$ cat src/rtl/uart_tx_sched.sv
// Round-robin scheduler sharing one uart_tx serializer among NREQ byte requesters.
// One byte is captured per grant. tx_send pulses for a single cycle, and tx_data
// stays constant for the rest of the frame and any trailing gap.
module uart_tx_sched #(
    parameter int NREQ         = 4,
    parameter int FRAME_CYCLES = 12,
    parameter int GAP_CYCLES   = 0,
    parameter int IDW          = (NREQ > 1) ? $clog2(NREQ) : 1
) (
    input  logic                clk,
    input  logic                rst,
    input  logic [NREQ-1:0]     req_valid,
    input  logic [8*NREQ-1:0]   req_data,
    output logic [NREQ-1:0]     req_ack,
    output logic                tx_send,
    output logic [7:0]          tx_data,
    output logic                tx_busy,
    output logic [IDW-1:0]      grant_id
);
    localparam int CW = $clog2(FRAME_CYCLES + GAP_CYCLES + 1);
    localparam logic [CW-1:0]  FLUSH_LOAD = CW'(FRAME_CYCLES - 1);
    localparam logic [CW-1:0]  WAIT_LOAD  = CW'(FRAME_CYCLES + GAP_CYCLES - 2);
    localparam logic [IDW-1:0] ID_RST     = IDW'(NREQ - 1);

    typedef enum logic [1:0] {FLUSH, IDLE, SEND, WAIT} state_t;

    state_t            state, state_n;
    logic [CW-1:0]     cnt, cnt_n;
    logic [NREQ-1:0]   ack_n;
    logic              send_n, busy_n;
    logic [7:0]        data_n;
    logic [IDW-1:0]    gid_n;

    logic              win_found;
    logic [IDW-1:0]    win_id;
    logic [IDW-1:0]    cand;
    int                rr_idx;

    // Round-robin search starting one past the last grant, wrapping modulo NREQ
    always_comb begin
        win_found = 1'b0;
        win_id    = grant_id;
        rr_idx    = 0;
        cand      = '0;
        for (int k = 1; k <= NREQ; k++) begin
            rr_idx = (int'(grant_id) + k) % NREQ;
            cand   = IDW'(rr_idx);
            if (!win_found && req_valid[cand]) begin
                win_found = 1'b1;
                win_id    = cand;
            end
        end
    end

    // Next-state and next-output logic; every output is registered below
    always_comb begin
        state_n = state;
        cnt_n   = cnt;
        ack_n   = '0;
        send_n  = 1'b0;
        data_n  = tx_data;
        busy_n  = tx_busy;
        gid_n   = grant_id;
        case (state)
            // The serializer has no reset, so wait out a frame that may still be in flight
            FLUSH: begin
                if (cnt == '0) begin
                    state_n = IDLE;
                    busy_n  = 1'b0;
                end else begin
                    cnt_n = cnt - CW'(1);
                end
            end
            IDLE: begin
                if (win_found) begin
                    state_n = SEND;
                    send_n  = 1'b1;
                    ack_n   = NREQ'(1) << win_id;
                    data_n  = 8'(req_data >> {win_id, 3'b000});
                    gid_n   = win_id;
                    busy_n  = 1'b1;
                end
            end
            SEND: begin
                state_n = WAIT;
                cnt_n   = WAIT_LOAD;
            end
            WAIT: begin
                if (cnt == '0) begin
                    state_n = IDLE;
                    busy_n  = 1'b0;
                end else begin
                    cnt_n = cnt - CW'(1);
                end
            end
            default: state_n = FLUSH;
        endcase
    end

    // State, counter and output registers, cleared asynchronously
    always_ff @(posedge clk or posedge rst) begin
        if (rst) begin
            state    <= FLUSH;
            cnt      <= FLUSH_LOAD;
            req_ack  <= '0;
            tx_send  <= 1'b0;
            tx_data  <= 8'h00;
            tx_busy  <= 1'b1;
            grant_id <= ID_RST;
        end else begin
            state    <= state_n;
            cnt      <= cnt_n;
            req_ack  <= ack_n;
            tx_send  <= send_n;
            tx_data  <= data_n;
            tx_busy  <= busy_n;
            grant_id <= gid_n;
        end
    end
endmodule

$ cat config.mk
export PLATFORM = asap7
export DESIGN_NAME = uart_tx_sched
export DESIGN_NICKNAME = d
export VERILOG_FILES = /design/src/rtl/uart_tx_sched.sv
export SDC_FILE = /design/constraint.sdc
export NUM_CORES = 1
export LEC_CHECK = 0
export BUFFER_PORTS_ARGS = -buffer_cell BUFx4_ASAP7_75t_R
export CAP_MARGIN = 20
export CORE_ASPECT_RATIO = 2
export CORE_MARGIN = 1.2
export CORE_UTILIZATION = 40
export CORNER = TC
export DETAILED_ROUTE_END_ITERATION = 7
export HOLD_SLACK_MARGIN = 15.0
export PLACE_DENSITY = 0.67
export SETUP_SLACK_MARGIN = 2.0
export SLEW_MARGIN = 5
export SYNTH_ARGS = -nofsm -noshare
export SYNTH_HDL_FRONTEND = slang
export SYNTH_SLANG_ARGS = --single-unit
$ cat constraint.sdc
# times in ps, capacitances in fF
create_clock -name clk -period 889 [get_ports clk]
set_input_delay 0 -clock clk [delete_from_list [all_inputs] [get_ports clk]]
set_output_delay 0 -clock clk [all_outputs]
set_load 1 [all_outputs]
[After elaboration in Yosys (flattened, before gate mapping)]
Cells that the tools add are included.
Word-level totals
  word-level logic and storage cells: 67
  register bits: 22
  output and inout port bits: 16
  input port bits: 38
Cells by class
  reductions and logical operators: 15
  magnitude comparators: 4
  eq/ne operators: 6
  muxes and demuxes: 28
  add/sub/neg operators: 5
  shifts and indexed selects: 2
Operators with widths (count)
  >> shifter 32 x 5 -> 8 bit: 1
  less-than comparator 2 x 3 -> 1 bit (second input constant): 4
  2-to-1 mux 1 bit: 12
  2-to-1 mux 2 bit: 6
  2-to-1 mux 4 bit: 3
  binary-select mux 1 bit (select 2 bit): 4
  one-hot mux 4 bit (2 select lines): 1
  one-hot mux 2 bit (3 select lines): 1
  AND reduction 2 bit: 3
  adder 2 x 1 -> 2 bit (second input constant): 2
  adder 2 bit (second input constant): 2
  == test 2 bit (second input constant): 2
  logical NOT 4 bit: 1
  inequality test 2 bit (second input constant): 2
  nonzero test 2 bit: 2
  << shifter 1 x 2 -> 4 bit (first input constant): 1
  subtractor 4 x 1 -> 4 bit (second input constant): 1
  logical AND 1 bit: 3
  logical NOT 1 bit: 3
  AND reduction 3 bit: 1
  == test 2 x 1 -> 1 bit (second input constant): 1
  logical NOT 2 bit: 1
  inequality test 2 x 1 -> 1 bit (second input constant): 1
  one-hot mux 1 bit (2 select lines): 1
  OR reduction 2 bit: 1

[Longest topological paths before layout]
Gate-level depths: netlist of run 1.
  word-level depth: 16
  gate-level depth with buffers: 8
  mapped depth without buffers: 7

[Worst setup path before layout of run 1]
No wires, ideal clock.
  path type: reg2reg
  start point: register grant_id[1]
  end point: register tx_data[2]
  data required time: 868.4 ps
  cell stages (with the launch flop): 9
  data arrival time: 269.3 ps
  buffers on the path: 2
  setup slack: 599.1 ps
  setup time: 20.6 ps
  period minus slack after synthesis: 289.9 ps
  cell sequence: DFFASRHQNx1 > BUFx6f > AND2x2 > AO21x2 > AOI221x1 > BUFx6f > AND2x4 > AO21x1 > AO221x2
Between the ends
  word-level cells in the longest chain between the ends: 14
  elaborated cells between the ends (all ways): 28
  those cells by class: add/sub: 4; shift: 1; mux: 16; reduce/logical: 7
RTL lines
  start: declaration: RTL line 18  | output logic [IDW-1:0] grant_id
  start signal: assignment: RTL line 117  | grant_id <= gid_n;
  adder 2 x 1 -> 2 bit: RTL line 46  | rr_idx = (int'(grant_id) + k) % NREQ;
  binary-select mux 1 bit (select 2 bit): RTL line 48  | if (!win_found && req_valid[cand]) begin
  2-to-1 mux 1 bit (not written as such): RTL line 48
  2-to-1 mux 1 bit: RTL line 48
  logical NOT 1 bit: RTL line 48
  logical AND 1 bit: RTL line 48
  2-to-1 mux 1 bit: RTL line 48
  logical NOT 1 bit: RTL line 48
  logical AND 1 bit: RTL line 48
  2-to-1 mux 1 bit: RTL line 48
  logical NOT 1 bit: RTL line 48
  logical AND 1 bit: RTL line 48
  2-to-1 mux 2 bit / 2-to-1 mux 1 bit (equally long branches): RTL line 48
  >> shifter 32 x 5 -> 8 bit / AND reduction 2 bit (equally long branches)
  end signal: assignment: RTL line 115  | tx_data <= data_n;
  end: declaration: RTL line 16  | output logic [7:0] tx_data,
Parallel ways exist; a longest one is shown, timed or not. The select of a mux whose other input is x is not followed.
A chain may end at the register's enable or synchronous reset.

[Final worst setup path of run 1]
  start point: register grant_id[1]
  end point: register tx_data[1]
The elaborated chain is that of the path after synthesis.

==> flow_summary.json, run 1 <==
{
  "vias": 1680,
  "synth_comb_area_leader": "simple AND/OR/NAND/NOR gates",
  "synth_compound_area_share_pct": 22.9,
  "wl_per_cell_um": 1.38,
  "synth_simple_gate_area_share_pct": 26.3,
  "slew_headroom_pct": 28.3,
  "portBuffers": 53,
  "max_cap_violations": 0,
  "cts_tree": "done",
  "holdPathStages": 4,
  "critPathLaunchType": "flop",
  "finalCritPeriodShare_pct": 45.8,
  "setup.worst_path.end": "tx_data[1]$_DFFE_PP0P_",
  "layout_common_cells": "53 x BUFx4, 40 x BUFx2, 22 x INVx1, 22 x DFFASRHQNx1, 22 x TIEHIx1",
  "drive_above_1_share_pct": 53.5,
  "htree_levels": 1,
  "cp_cell_sequence": "AND2x2 > AO21x2 > AOI221x1 > AND2x2 > AO21x1 > BUFx2 > AO221x1 > BUFx2",
  "slowest_delay_ps": 103,
  "synth_warnings": 1,
  "synthAdderAreaFrac_pct": 0,
  "worstSkewPairLatency_ps": 49,
  "grt_use_total_pct": 6.48,
  "drc": 0,
  "finalHoldViolations": 0,
  "critical_path_buf_inv_count": 2,
  "grt_pass1_vias": 1782,
  "insertedDiodeCount": 0,
  "clk_path_buf_depth": 2,
  "ys_ff_latch": 22,
  "nFillCells": 270,
  "r2r_slack_ps": 482,
  "hold_ws_ps": 14.9,
  "worst_pin_slew_ps": 229,
  "p_per_area_nw_per_um2": 5880,
  "reg2reg_depth": 8,
  "crit_slowest_cell": "AOI221x1",
  "die_area_um2": 91.3,
  "status": "finished, final reports clean",
  "worst_slack_ps": 482,
  "post-cts-setup-buffer-count": 0,
  "ff_latch_area_um2": 8.34,
  "detail_route.first_pass.iterations": 2,
  "ys_types": 28,
  "dp_slack_ps": 520,
  "gr-total-overflow": 0,
  "routabilityCongestion": 0.482,
  "cts_root_buf": "BUFx2",
  "final_common_cell": "BUFx4",
  "crit_type": "reg -> reg",
  "layout_min_cycle_time_ps": 407,
  "rsz0062_at_grt": "no",
  "dp_hpwl_um": 370,
  "syn_inst": 148,
  "cp.depth": 8,
  "timing.setup.tns_ps": 0,
  "finalSetupViolCount": 0,
  "cp_data_arrival_time_ps": 441,
  "die_h_um": 12.4,
  "min_path_type": "in -> reg",
  "grt_pass1_wl_um": 749,
  "placeableCoreArea_um2": 47.8,
  "regToRegStartpoint": "grant_id[1]$_DFFE_PP1P_",
  "cp_max_fo": 19,
  "placed_area_um2": 27.8,
  "slew_viol_final": 0,
  "ys_seq_area_share_pct": 42.0,
  "rows": 36,
  "critPathCaptureType": "flop",
  "cts_resized": 0,
  "p_total_uw": 181,
  "r2r_end": "tx_data[1]$_DFFE_PP0P_",
  "clk_pin_slew_worst_paths_ps": 40,
  "synthXorXnorAreaFrac_pct": 0,
  "cp_top_family": "compound AO/OA/AOI/OAI gates",
  "max_freq_mhz": 2460,
  "final_area_um2": 30.8,
  "peakVddDrop_mv": 1.94,
  "synth.avg_cell_area_um2": 0.134,
  "start_util_pct": 41.6,
  "multi_input_area_um2": 9.78,
  "wl_um": 456,
  "dieWidth_um": 7.38,
  "cts_sinks": 22,
  "drtIter0Drc": 38,
  "numCtsBuffers": 3,
  "syn_area_um2": 19.9,
  "required_ps": 923,
  "nets": 297,
  "finalClockSkew_ps": 5.45,
  "via_per_inst": 5.09,
  "critPathLaunch": "grant_id[1]$_DFFE_PP1P_",
  "drtAntennaViolNets": 0,
  "p_leak_nw": 23.0,
  "io_pins": 54,
  "cts-hold-fix-buffers": 32,
  "grt_max_degree": 23,
  "syn_to_final_growth_pct": 54.8
}
[how the worst min path moves through the flow]
stage	end	startpoint	slack [ps]
2_1_floorplan	cnt[2]$_DFFE_PP0P_	rst	26
3_3_place_gp	tx_data[6]$_DFFE_PP0P_	req_data[14]	53
3_5_place_dp	tx_data[3]$_DFFE_PP0P_	req_data[11]	54
4_1_cts	tx_data[5]$_DFFE_PP0P_	req_data[13]	15
5_1_grt	tx_data[7]$_DFFE_PP0P_	req_data[7]	15
6_report	grant_id[1]$_DFFE_PP1P_	req_valid[2]	15
[sequential cells by signal (all words and copies together), names as in the netlist]
signal	cells
req_ack	4
state	2
tx_busy	1
tx_data	8
tx_send	1
cnt	4
grant_id	2
[metal layers]
layer  part of all wire (%)  vias to the layer above  track usage (%)  wire [µm]
M1                        -                      689                -          -
M7                        0                        -                0          0
M4                      8.3                       28             2.81         38
M6                        0                        0                0          0
M3                       55                      101             14.8        249
M5                      6.6                        0             2.89         30
M2                       30                      862             10.7        138
[kinds of logic after synthesis]
| logic type | Yosys count |
|---|---|
| buffers and inverters | 30 |
| flip-flops | 22 |
| AND/OR/NAND/NOR | 54 |
| AO/OA/AOI/OAI | 41 |
| other | 1 |
[power by group]
part | internal (mW) | switching, mW
Sequential | 0.0450 | 0.0110
Clock | 0.00399 | 0.00926
Combinational | 0.0651 | 0.0467
Total | 0.114 | 0.0669
[layout make-up]
cell class / count / share of cell area [%]
multi-input combinational: 95 / 31.8
sequential: 22 / 27.1
timing repair buffer: 90 / 26.4
tap: 72 / 6.82
inverter: 25 / 3.84
tie: 22 / 3.13
clock buffer: 3 / 0.711
clock inverter: 1 / 0.237
[cells in the mapped netlist]
| master | n | area (µm²) |
|---|---|---|
| AND2x2 | 19 | 1.66 |
| AND2x4 | 7 | 1.02 |
| AND3x1 | 7 | 0.612 |
| AND4x1 | 2 | 0.204 |
| AO21x1 | 19 | 1.66 |
| AO21x2 | 1 | 0.102 |
| AO221x1 | 5 | 0.729 |
| AO221x2 | 4 | 0.642 |
| AO22x1 | 1 | 0.131 |
| AOI21x1 | 3 | 0.350 |
| AOI221x1 | 1 | 0.204 |
| BUFx2 | 2 | 0.146 |
| BUFx3 | 1 | 0.0875 |
| BUFx6f | 2 | 0.292 |
| DFFASRHQNx1 | 22 | 8.34 |
| INVx1 | 22 | 0.962 |
| INVx2 | 1 | 0.0583 |
| INVx3 | 1 | 0.0729 |
| INVx4 | 1 | 0.0875 |
| NAND2x1 | 6 | 0.525 |
| NAND2x2 | 1 | 0.146 |
| NOR2x1 | 6 | 0.525 |
| OA211x2 | 1 | 0.117 |
| OA21x2 | 6 | 0.612 |
| OR2x2 | 2 | 0.175 |
| OR3x1 | 3 | 0.262 |
| OR4x1 | 1 | 0.102 |
| TIEHIx1 | 1 | 0.0437 |
[worst min-delay path, cell delays in order]
cell	delay, ps
BUFx4	21
OR4x1	22
NAND2x2	18
AO21x1	24
[through the flow]
step,instances,utilization (%)
floorplan,169,-
global placement,289,58.2
detailed placement,289,58.2
CTS,325,63.6
global route,330,64.4
finish,330,64.4
No activity file was read; power rests on OpenSTA's default activity.
==> inputs of run 2 (changes only) <==
Settings changed: ABC_AREA set to 1, PLACE_DENSITY 0.67 to unset.
Clock period 889 ps to 387 ps, I/O delays scaled along.
==> flow_summary.json, run 2 <==
{
  "worst_pin_slew_ps": 156,
  "ys_ff_latch": 22,
  "layout_min_cycle_time_ps": 370,
  "grt_pass1_wl_um": 942,
  "power_switching_uw": 365,
  "cp_data_arrival_time_ps": 409,
  "crit_slowest_cell": "DFFASRHQNx1",
  "placedCellCount": 375,
  "worstHoldStart": "req_data[13]",
  "grtUsagem3_pct": 15.8,
  "syn_area_um2": 26.7,
  "r2r_end": "tx_data[3]$_DFFE_PP0P_",
  "die_area_um2": 114,
  "synth_warnings": 1,
  "ys.flop_type": "DFFASRHQNx1",
  "drc": 0,
  "grt_use_total_pct": 6.45,
  "multi_input_area_um2": 15.0,
  "clk_path_buf_depth": 2,
  "drtIter0Drc": 18,
  "final_area_um2": 39.6,
  "comb_power_share_pct": 77.8,
  "wl_um": 561,
  "r2r_slack_ps": 17,
  "cp_max_fo": 14,
  "layout_common_cells": "56 x BUFx4, 48 x BUFx2, 39 x INVx1",
  "m4_usage_pct": 1.87,
  "dieWidth_um": 8.18,
  "required_ps": 426,
  "max_freq_mhz": 2700,
  "nets": 388,
  "holdPathStages": 6,
  "syn_inst": 219,
  "start_util_pct": 41.2,
  "slew_headroom_pct": 51.2,
  "min_path_type": "in -> reg",
  "nFillCells": 403,
  "htree_levels": 1,
  "critPathCaptureType": "flop",
  "final_common_cell": "BUFx4",
  "status": "finished, final reports clean",
  "rows": 42,
  "slowest_delay_ps": 63,
  "portBuffers": 53,
  "timing.setup.tns_ps": 0,
  "vias": 2100,
  "cp_cell_sequence": "BUFx6f > XOR2x2 > INVx2 > NOR2x1 > NOR2x1 > NAND3x2 > BUFx6f > AND3x1 > OAI21x1 > BUFx2 > AOI21x1 > BUFx2",
  "grt_max_degree": 22,
  "p_per_area_nw_per_um2": 19000,
  "regToRegStartpoint": "grant_id[0]$_DFFE_PP1P_",
  "syn_to_final_growth_pct": 48.0,
  "yosysMostFrequentCell": "INVx1",
  "finalCritPeriodShare_pct": 95.7,
  "die_h_um": 14.0,
  "power_frac_clock_pct": 5.0,
  "worstSkewPairLatency_ps": 54,
  "detail_route.first_pass.iterations": 2,
  "swShare_pct": 48.5,
  "io_pins": 54,
  "dp_hpwl_um": 460,
  "critPathLaunchType": "flop",
  "finalHoldViolations": 0,
  "synth.avg_cell_area_um2": 0.122,
  "cts_tree": "done",
  "synthTopCellsByArea": "DFFASRHQNx1 31%, AOI21x1 13%, NAND2x1 7.9%",
  "pwr-share-seq_pct": 17.2,
  "clk_pin_slew_worst_paths_ps": 26,
  "cts_sinks": 22,
  "p_leak_nw": 29.7,
  "slew_viol_final": 0,
  "rsz0062_at_grt": "no",
  "largest-register": "tx_data",
  "ff_latch_area_um2": 8.34,
  "async_flop_share_pct": 100,
  "top_regs": "tx_data: 8 flops, cnt: 4 flops, req_ack: 4 flops",
  "crit_type": "reg -> reg",
  "gr-total-overflow": 0,
  "max_cap_violations": 0,
  "ys_seq_area_share_pct": 31.2,
  "via_per_inst": 4.85,
  "insertedDiodeCount": 0,
  "fin_cells": 433,
  "placeableCoreArea_um2": 64.9,
  "placed_area_um2": 35.1,
  "min_to": "tx_data[5]$_DFFE_PP0P_",
  "wl_per_cell_um": 1.30,
  "intPower_uw": 387,
  "routabilityCongestion": 0.461,
  "finalSetupViolCount": 0,
  "ys_types": 28,
  "largest_reg_flops": 8,
  "numCtsBuffers": 3,
  "synthTopCellsByCount": "39 x INVx1, 29 x AOI21x1, 24 x NAND2x1",
  "drive_above_1_share_pct": 43.8,
  "use_m2_pct": 9.85,
  "grt_pass1_vias": 2237,
  "peakVddDrop_mv": 11.7,
  "grt_most_used_layer": "M3",
  "finalClockSkew_ps": 3.15,
  "synth_top_area_share_pct": 31.2,
  "cts_root_buf": "BUFx4",
  "yosys.area.top_type": "DFFASRHQNx1",
  "reg2reg_depth": 12,
  "drtAntennaViolNets": 0
}
==> run 2: kinds of logic (layout without fill, tap and decap cells) <==
logic type	after synthesis	in the layout	synth area share, %
flops	22	22	31.2
compound gates	55	55	23.6
other cells	1	22	0.164
buf+inv	54	163	12.4
simple gates	86	86	32.0
xor+xnor	1	1	0.600
==> run 2: through the flow <==
stage               hold slack [ps]  worst slack [ps]  util [%]  power [mW]
floorplan                      22.9              54.1         -       0.576
global placement               48.3              44.8      54.0       0.644
detailed placement             48.5              42.5      54.0       0.645
CTS                            15.1              6.49      60.0       0.735
global route                   16.1              4.33      61.0       0.786
finish                         14.7              16.6      61.0       0.753
==> run 2: layout make-up <==
| class | instances | area share, % |
|---|---|---|
| multi-input cells | 142 | 38.0 |
| repair buffers | 114 | 26.1 |
| flip-flops and latches | 22 | 21.1 |
| well taps | 84 | 6.19 |
| inverters | 45 | 5.31 |
| tie cells | 22 | 2.43 |
| clock buffers | 3 | 0.774 |
| clock inverters | 1 | 0.184 |
==> run 2: metal layers <==
| metal | routed length [µm] | up-vias |
|---|---|---|
| M3 | 328 | 77 |
| M1 | - | 916 |
| M6 | 0 | 0 |
| M7 | 0 | - |
| M4 | 29 | 31 |
| M2 | 165 | 1076 |
| M5 | 38 | 0 |
==> run 2: power groups by stage <==
stage | clock, mW | sequential [mW] | combinational, mW
after floorplan | 0 | 0.132 | 0.444
after global placement | 0 | 0.132 | 0.513
after detailed placement | 0 | 0.132 | 0.513
after CTS | 0.0389 | 0.130 | 0.567
after global routing | 0.0407 | 0.131 | 0.614
final | 0.0378 | 0.129 | 0.585
==> run 2: worst max path at each step <==
stage | from | slack, ps | to
3_5_place_dp | grant_id[0]$_DFFE_PP1P_ | 43 | tx_data[2]$_DFFE_PP0P_
5_1_grt | grant_id[0]$_DFFE_PP1P_ | 4 | tx_data[6]$_DFFE_PP0P_
2_1_floorplan | grant_id[0]$_DFFE_PP1P_ | 54 | tx_data[4]$_DFFE_PP0P_
4_1_cts | grant_id[0]$_DFFE_PP1P_ | 6 | tx_data[3]$_DFFE_PP0P_
3_3_place_gp | grant_id[0]$_DFFE_PP1P_ | 45 | tx_data[3]$_DFFE_PP0P_
6_report | grant_id[0]$_DFFE_PP1P_ | 17 | tx_data[3]$_DFFE_PP0P_
==> run 2: repair_timing <==
action,CTS,global route
hold buffers,48,0
endpoints found under the hold margin,23,0
resized for setup,0,4
setup endpoints to repair,0,8
setup buffers,0,6
==> run 2: worst max-delay path: cells and delay by family, from the launching register on <==
kind	cells	cell delay (ps)
xor gates and xnor gates	1	49
buffers and inverters	5	117
AOI/OAI and AO/OA	2	21
and+or+nand+nor	4	96
DFF	1	63
==> inputs of run 3 (changes only) <==
Settings changed: CORE_MARGIN 1.2 to unset, REMOVE_ABC_BUFFERS set to 1.
==> flow_summary.json, run 3 (same netlist as run 2, synthesis figures left out) <==
{
  "largest_reg_flops": 8,
  "layout_common_cells": "56 x BUFx4, 50 x BUFx2, 39 x INVx1",
  "rsz0062_at_grt": "no",
  "status": "finished, final reports clean",
  "rows": 42,
  "dp_hpwl_um": 455,
  "wl_per_cell_um": 1.28,
  "grt_use_total_pct": 7.11,
  "p_per_area_nw_per_um2": 19400,
  "required_ps": 426,
  "htree_levels": 1,
  "grt_max_degree": 22,
  "dp_slack_ps": 41.3,
  "dieWidth_um": 7.78,
  "worstSkewPairLatency_ps": 54,
  "cts_tree": "done",
  "drtIter0Drc": 22,
  "largest-register": "tx_data",
  "nets": 395,
  "routabilityCongestion": 0.494,
  "layout_min_cycle_time_ps": 373,
  "finalClockSkew_ps": 2.57,
  "gr-total-overflow": 0,
  "max_freq_mhz": 2680,
  "top_regs": "tx_data: 8 flops, cnt: 4 flops, req_ack: 4 flops",
  "wl_um": 564,
  "vias": 2227,
  "critPathLaunchType": "flop",
  "portBuffers": 53,
  "slew_viol_final": 0,
  "crit_type": "reg -> reg",
  "worst_pin_slew_ps": 53.2,
  "die_h_um": 13.6,
  "wl_m3_um": 324,
  "finalCritPeriodShare_pct": 96.3,
  "grt_pass1_vias": 2253,
  "p_leak_nw": 30.2,
  "syn_to_final_growth_pct": 50.1,
  "highest_layer": "M5",
  "crit_slowest_cell": "DFFASRHQNx1",
  "cp_max_fo": 14,
  "start_util_pct": 41.2,
  "slowest_delay_ps": 63,
  "placeableCoreArea_um2": 64.9,
  "drtAntennaViolNets": 0,
  "drt-m2-wl_um": 171,
  "peakVddDrop_mv": 10.4,
  "hold_ws_ps": 16.1,
  "finalHoldViolations": 0,
  "placed_area_um2": 35.2,
  "cts_sinks": 22,
  "cts_root_buf": "BUFx4",
  "io_pins": 54,
  "finalSetupViolCount": 0,
  "grt_pass1_wl_um": 953,
  "numCtsBuffers": 3,
  "slew_headroom_pct": 83.4,
  "final_common_cell": "BUFx4",
  "via_per_inst": 5.06,
  "timing.setup.tns_ps": 0,
  "die_area_um2": 106,
  "clk_path_buf_depth": 2,
  "worst_slack_ps": 14.2,
  "drive_above_1_share_pct": 44.9,
  "cp_data_arrival_time_ps": 412,
  "insertedDiodeCount": 0,
  "m4_length_um": 32,
  "min_path_type": "in -> reg",
  "fin_util_pct": 61.8,
  "cp_cell_sequence": "BUFx6f > XOR2x2 > INVx2 > NOR2x1 > NOR2x1 > NAND3x2 > BUFx6f > AND3x1 > OAI21x1 > BUFx2 > NAND2x2 > BUFx2",
  "final_area_um2": 40.1,
  "nFillCells": 397,
  "detail_route.first_pass.iterations": 2,
  "clk_pin_slew_worst_paths_ps": 25,
  "drc": 0,
  "max_cap_violations": 0,
  "critPathCaptureType": "flop"
}
[run 3: path summary, 6_finish.rpt]
path	cells after the start	slack, ps	start	endpoint
worst max-delay path	12	14	grant_id[0]$_DFFE_PP1P_	tx_data[7]$_DFFE_PP0P_
worst min-delay path	6	16	req_data[12]	tx_data[4]$_DFFE_PP0P_
worst max register to register	12	14	grant_id[0]$_DFFE_PP1P_	tx_data[7]$_DFFE_PP0P_
worst min register to register	1	57	tx_busy$_DFFE_PP1P_	tx_busy$_DFFE_PP1P_
max in group asynchronous	6	322	rst	grant_id[0]$_DFFE_PP1P_
min in group asynchronous	6	24	rst	tx_data[7]$_DFFE_PP0P_
[run 3: metal layers]
layer	up-vias	GRT usage [%]
M7	-	0
M6	0	0
M5	0	3.18
M4	36	2.29
M3	82	17.0
M2	1179	11.6
M1	930	-
[run 3: cell type report]
cell class / instances / area, µm² / share of cell area, %
Clock buffer: 3 / 0.306 / 0.763
Clock inverter: 1 / 0.0729 / 0.182
Inverter: 45 / 2.10 / 5.23
Multi-Input combinational cell: 142 / 15.0 / 37.5
Sequential cell: 22 / 8.34 / 20.8
Tap cell: 84 / 2.45 / 6.10
Tie cell: 22 / 0.962 / 2.40
Timing Repair Buffer: 121 / 10.9 / 27.1
[run 3: what timing repair did]
item	CTS	global route
setup buffers	0	10
gates resized for setup	0	3
endpoints found under the setup margin	0	8
hold endpoints to repair	17	0
hold buffers	50	0
[run 3: worst max-delay path: cells and delay by family, from the launching register on]
family,cells,cell delay (ps)
AO/OA/AOI/OAI,1,10
XOR/XNOR,1,49
buffers and inverters,5,120
flip-flops,1,63
AND/OR/NAND/NOR,5,107
[run 3: stage by stage]
| stage | power [mW] | instances |
|---|---|---|
| 4_1_cts | 0.738 | 430 |
| 2_1_floorplan | 0.536 | 231 |
| 3_5_place_dp | 0.649 | 376 |
| 3_3_place_gp | 0.647 | 376 |
| 6_report | 0.777 | 440 |
| 5_1_grt | 0.815 | 440 |
[run 3: where the power goes]
group	total (mW)	switching, mW	internal, mW
Clock	0.0380	0.0228	0.0152
Combinational	0.610	0.330	0.280
Sequential	0.129	0.0186	0.110
Total	0.777	0.371	0.406
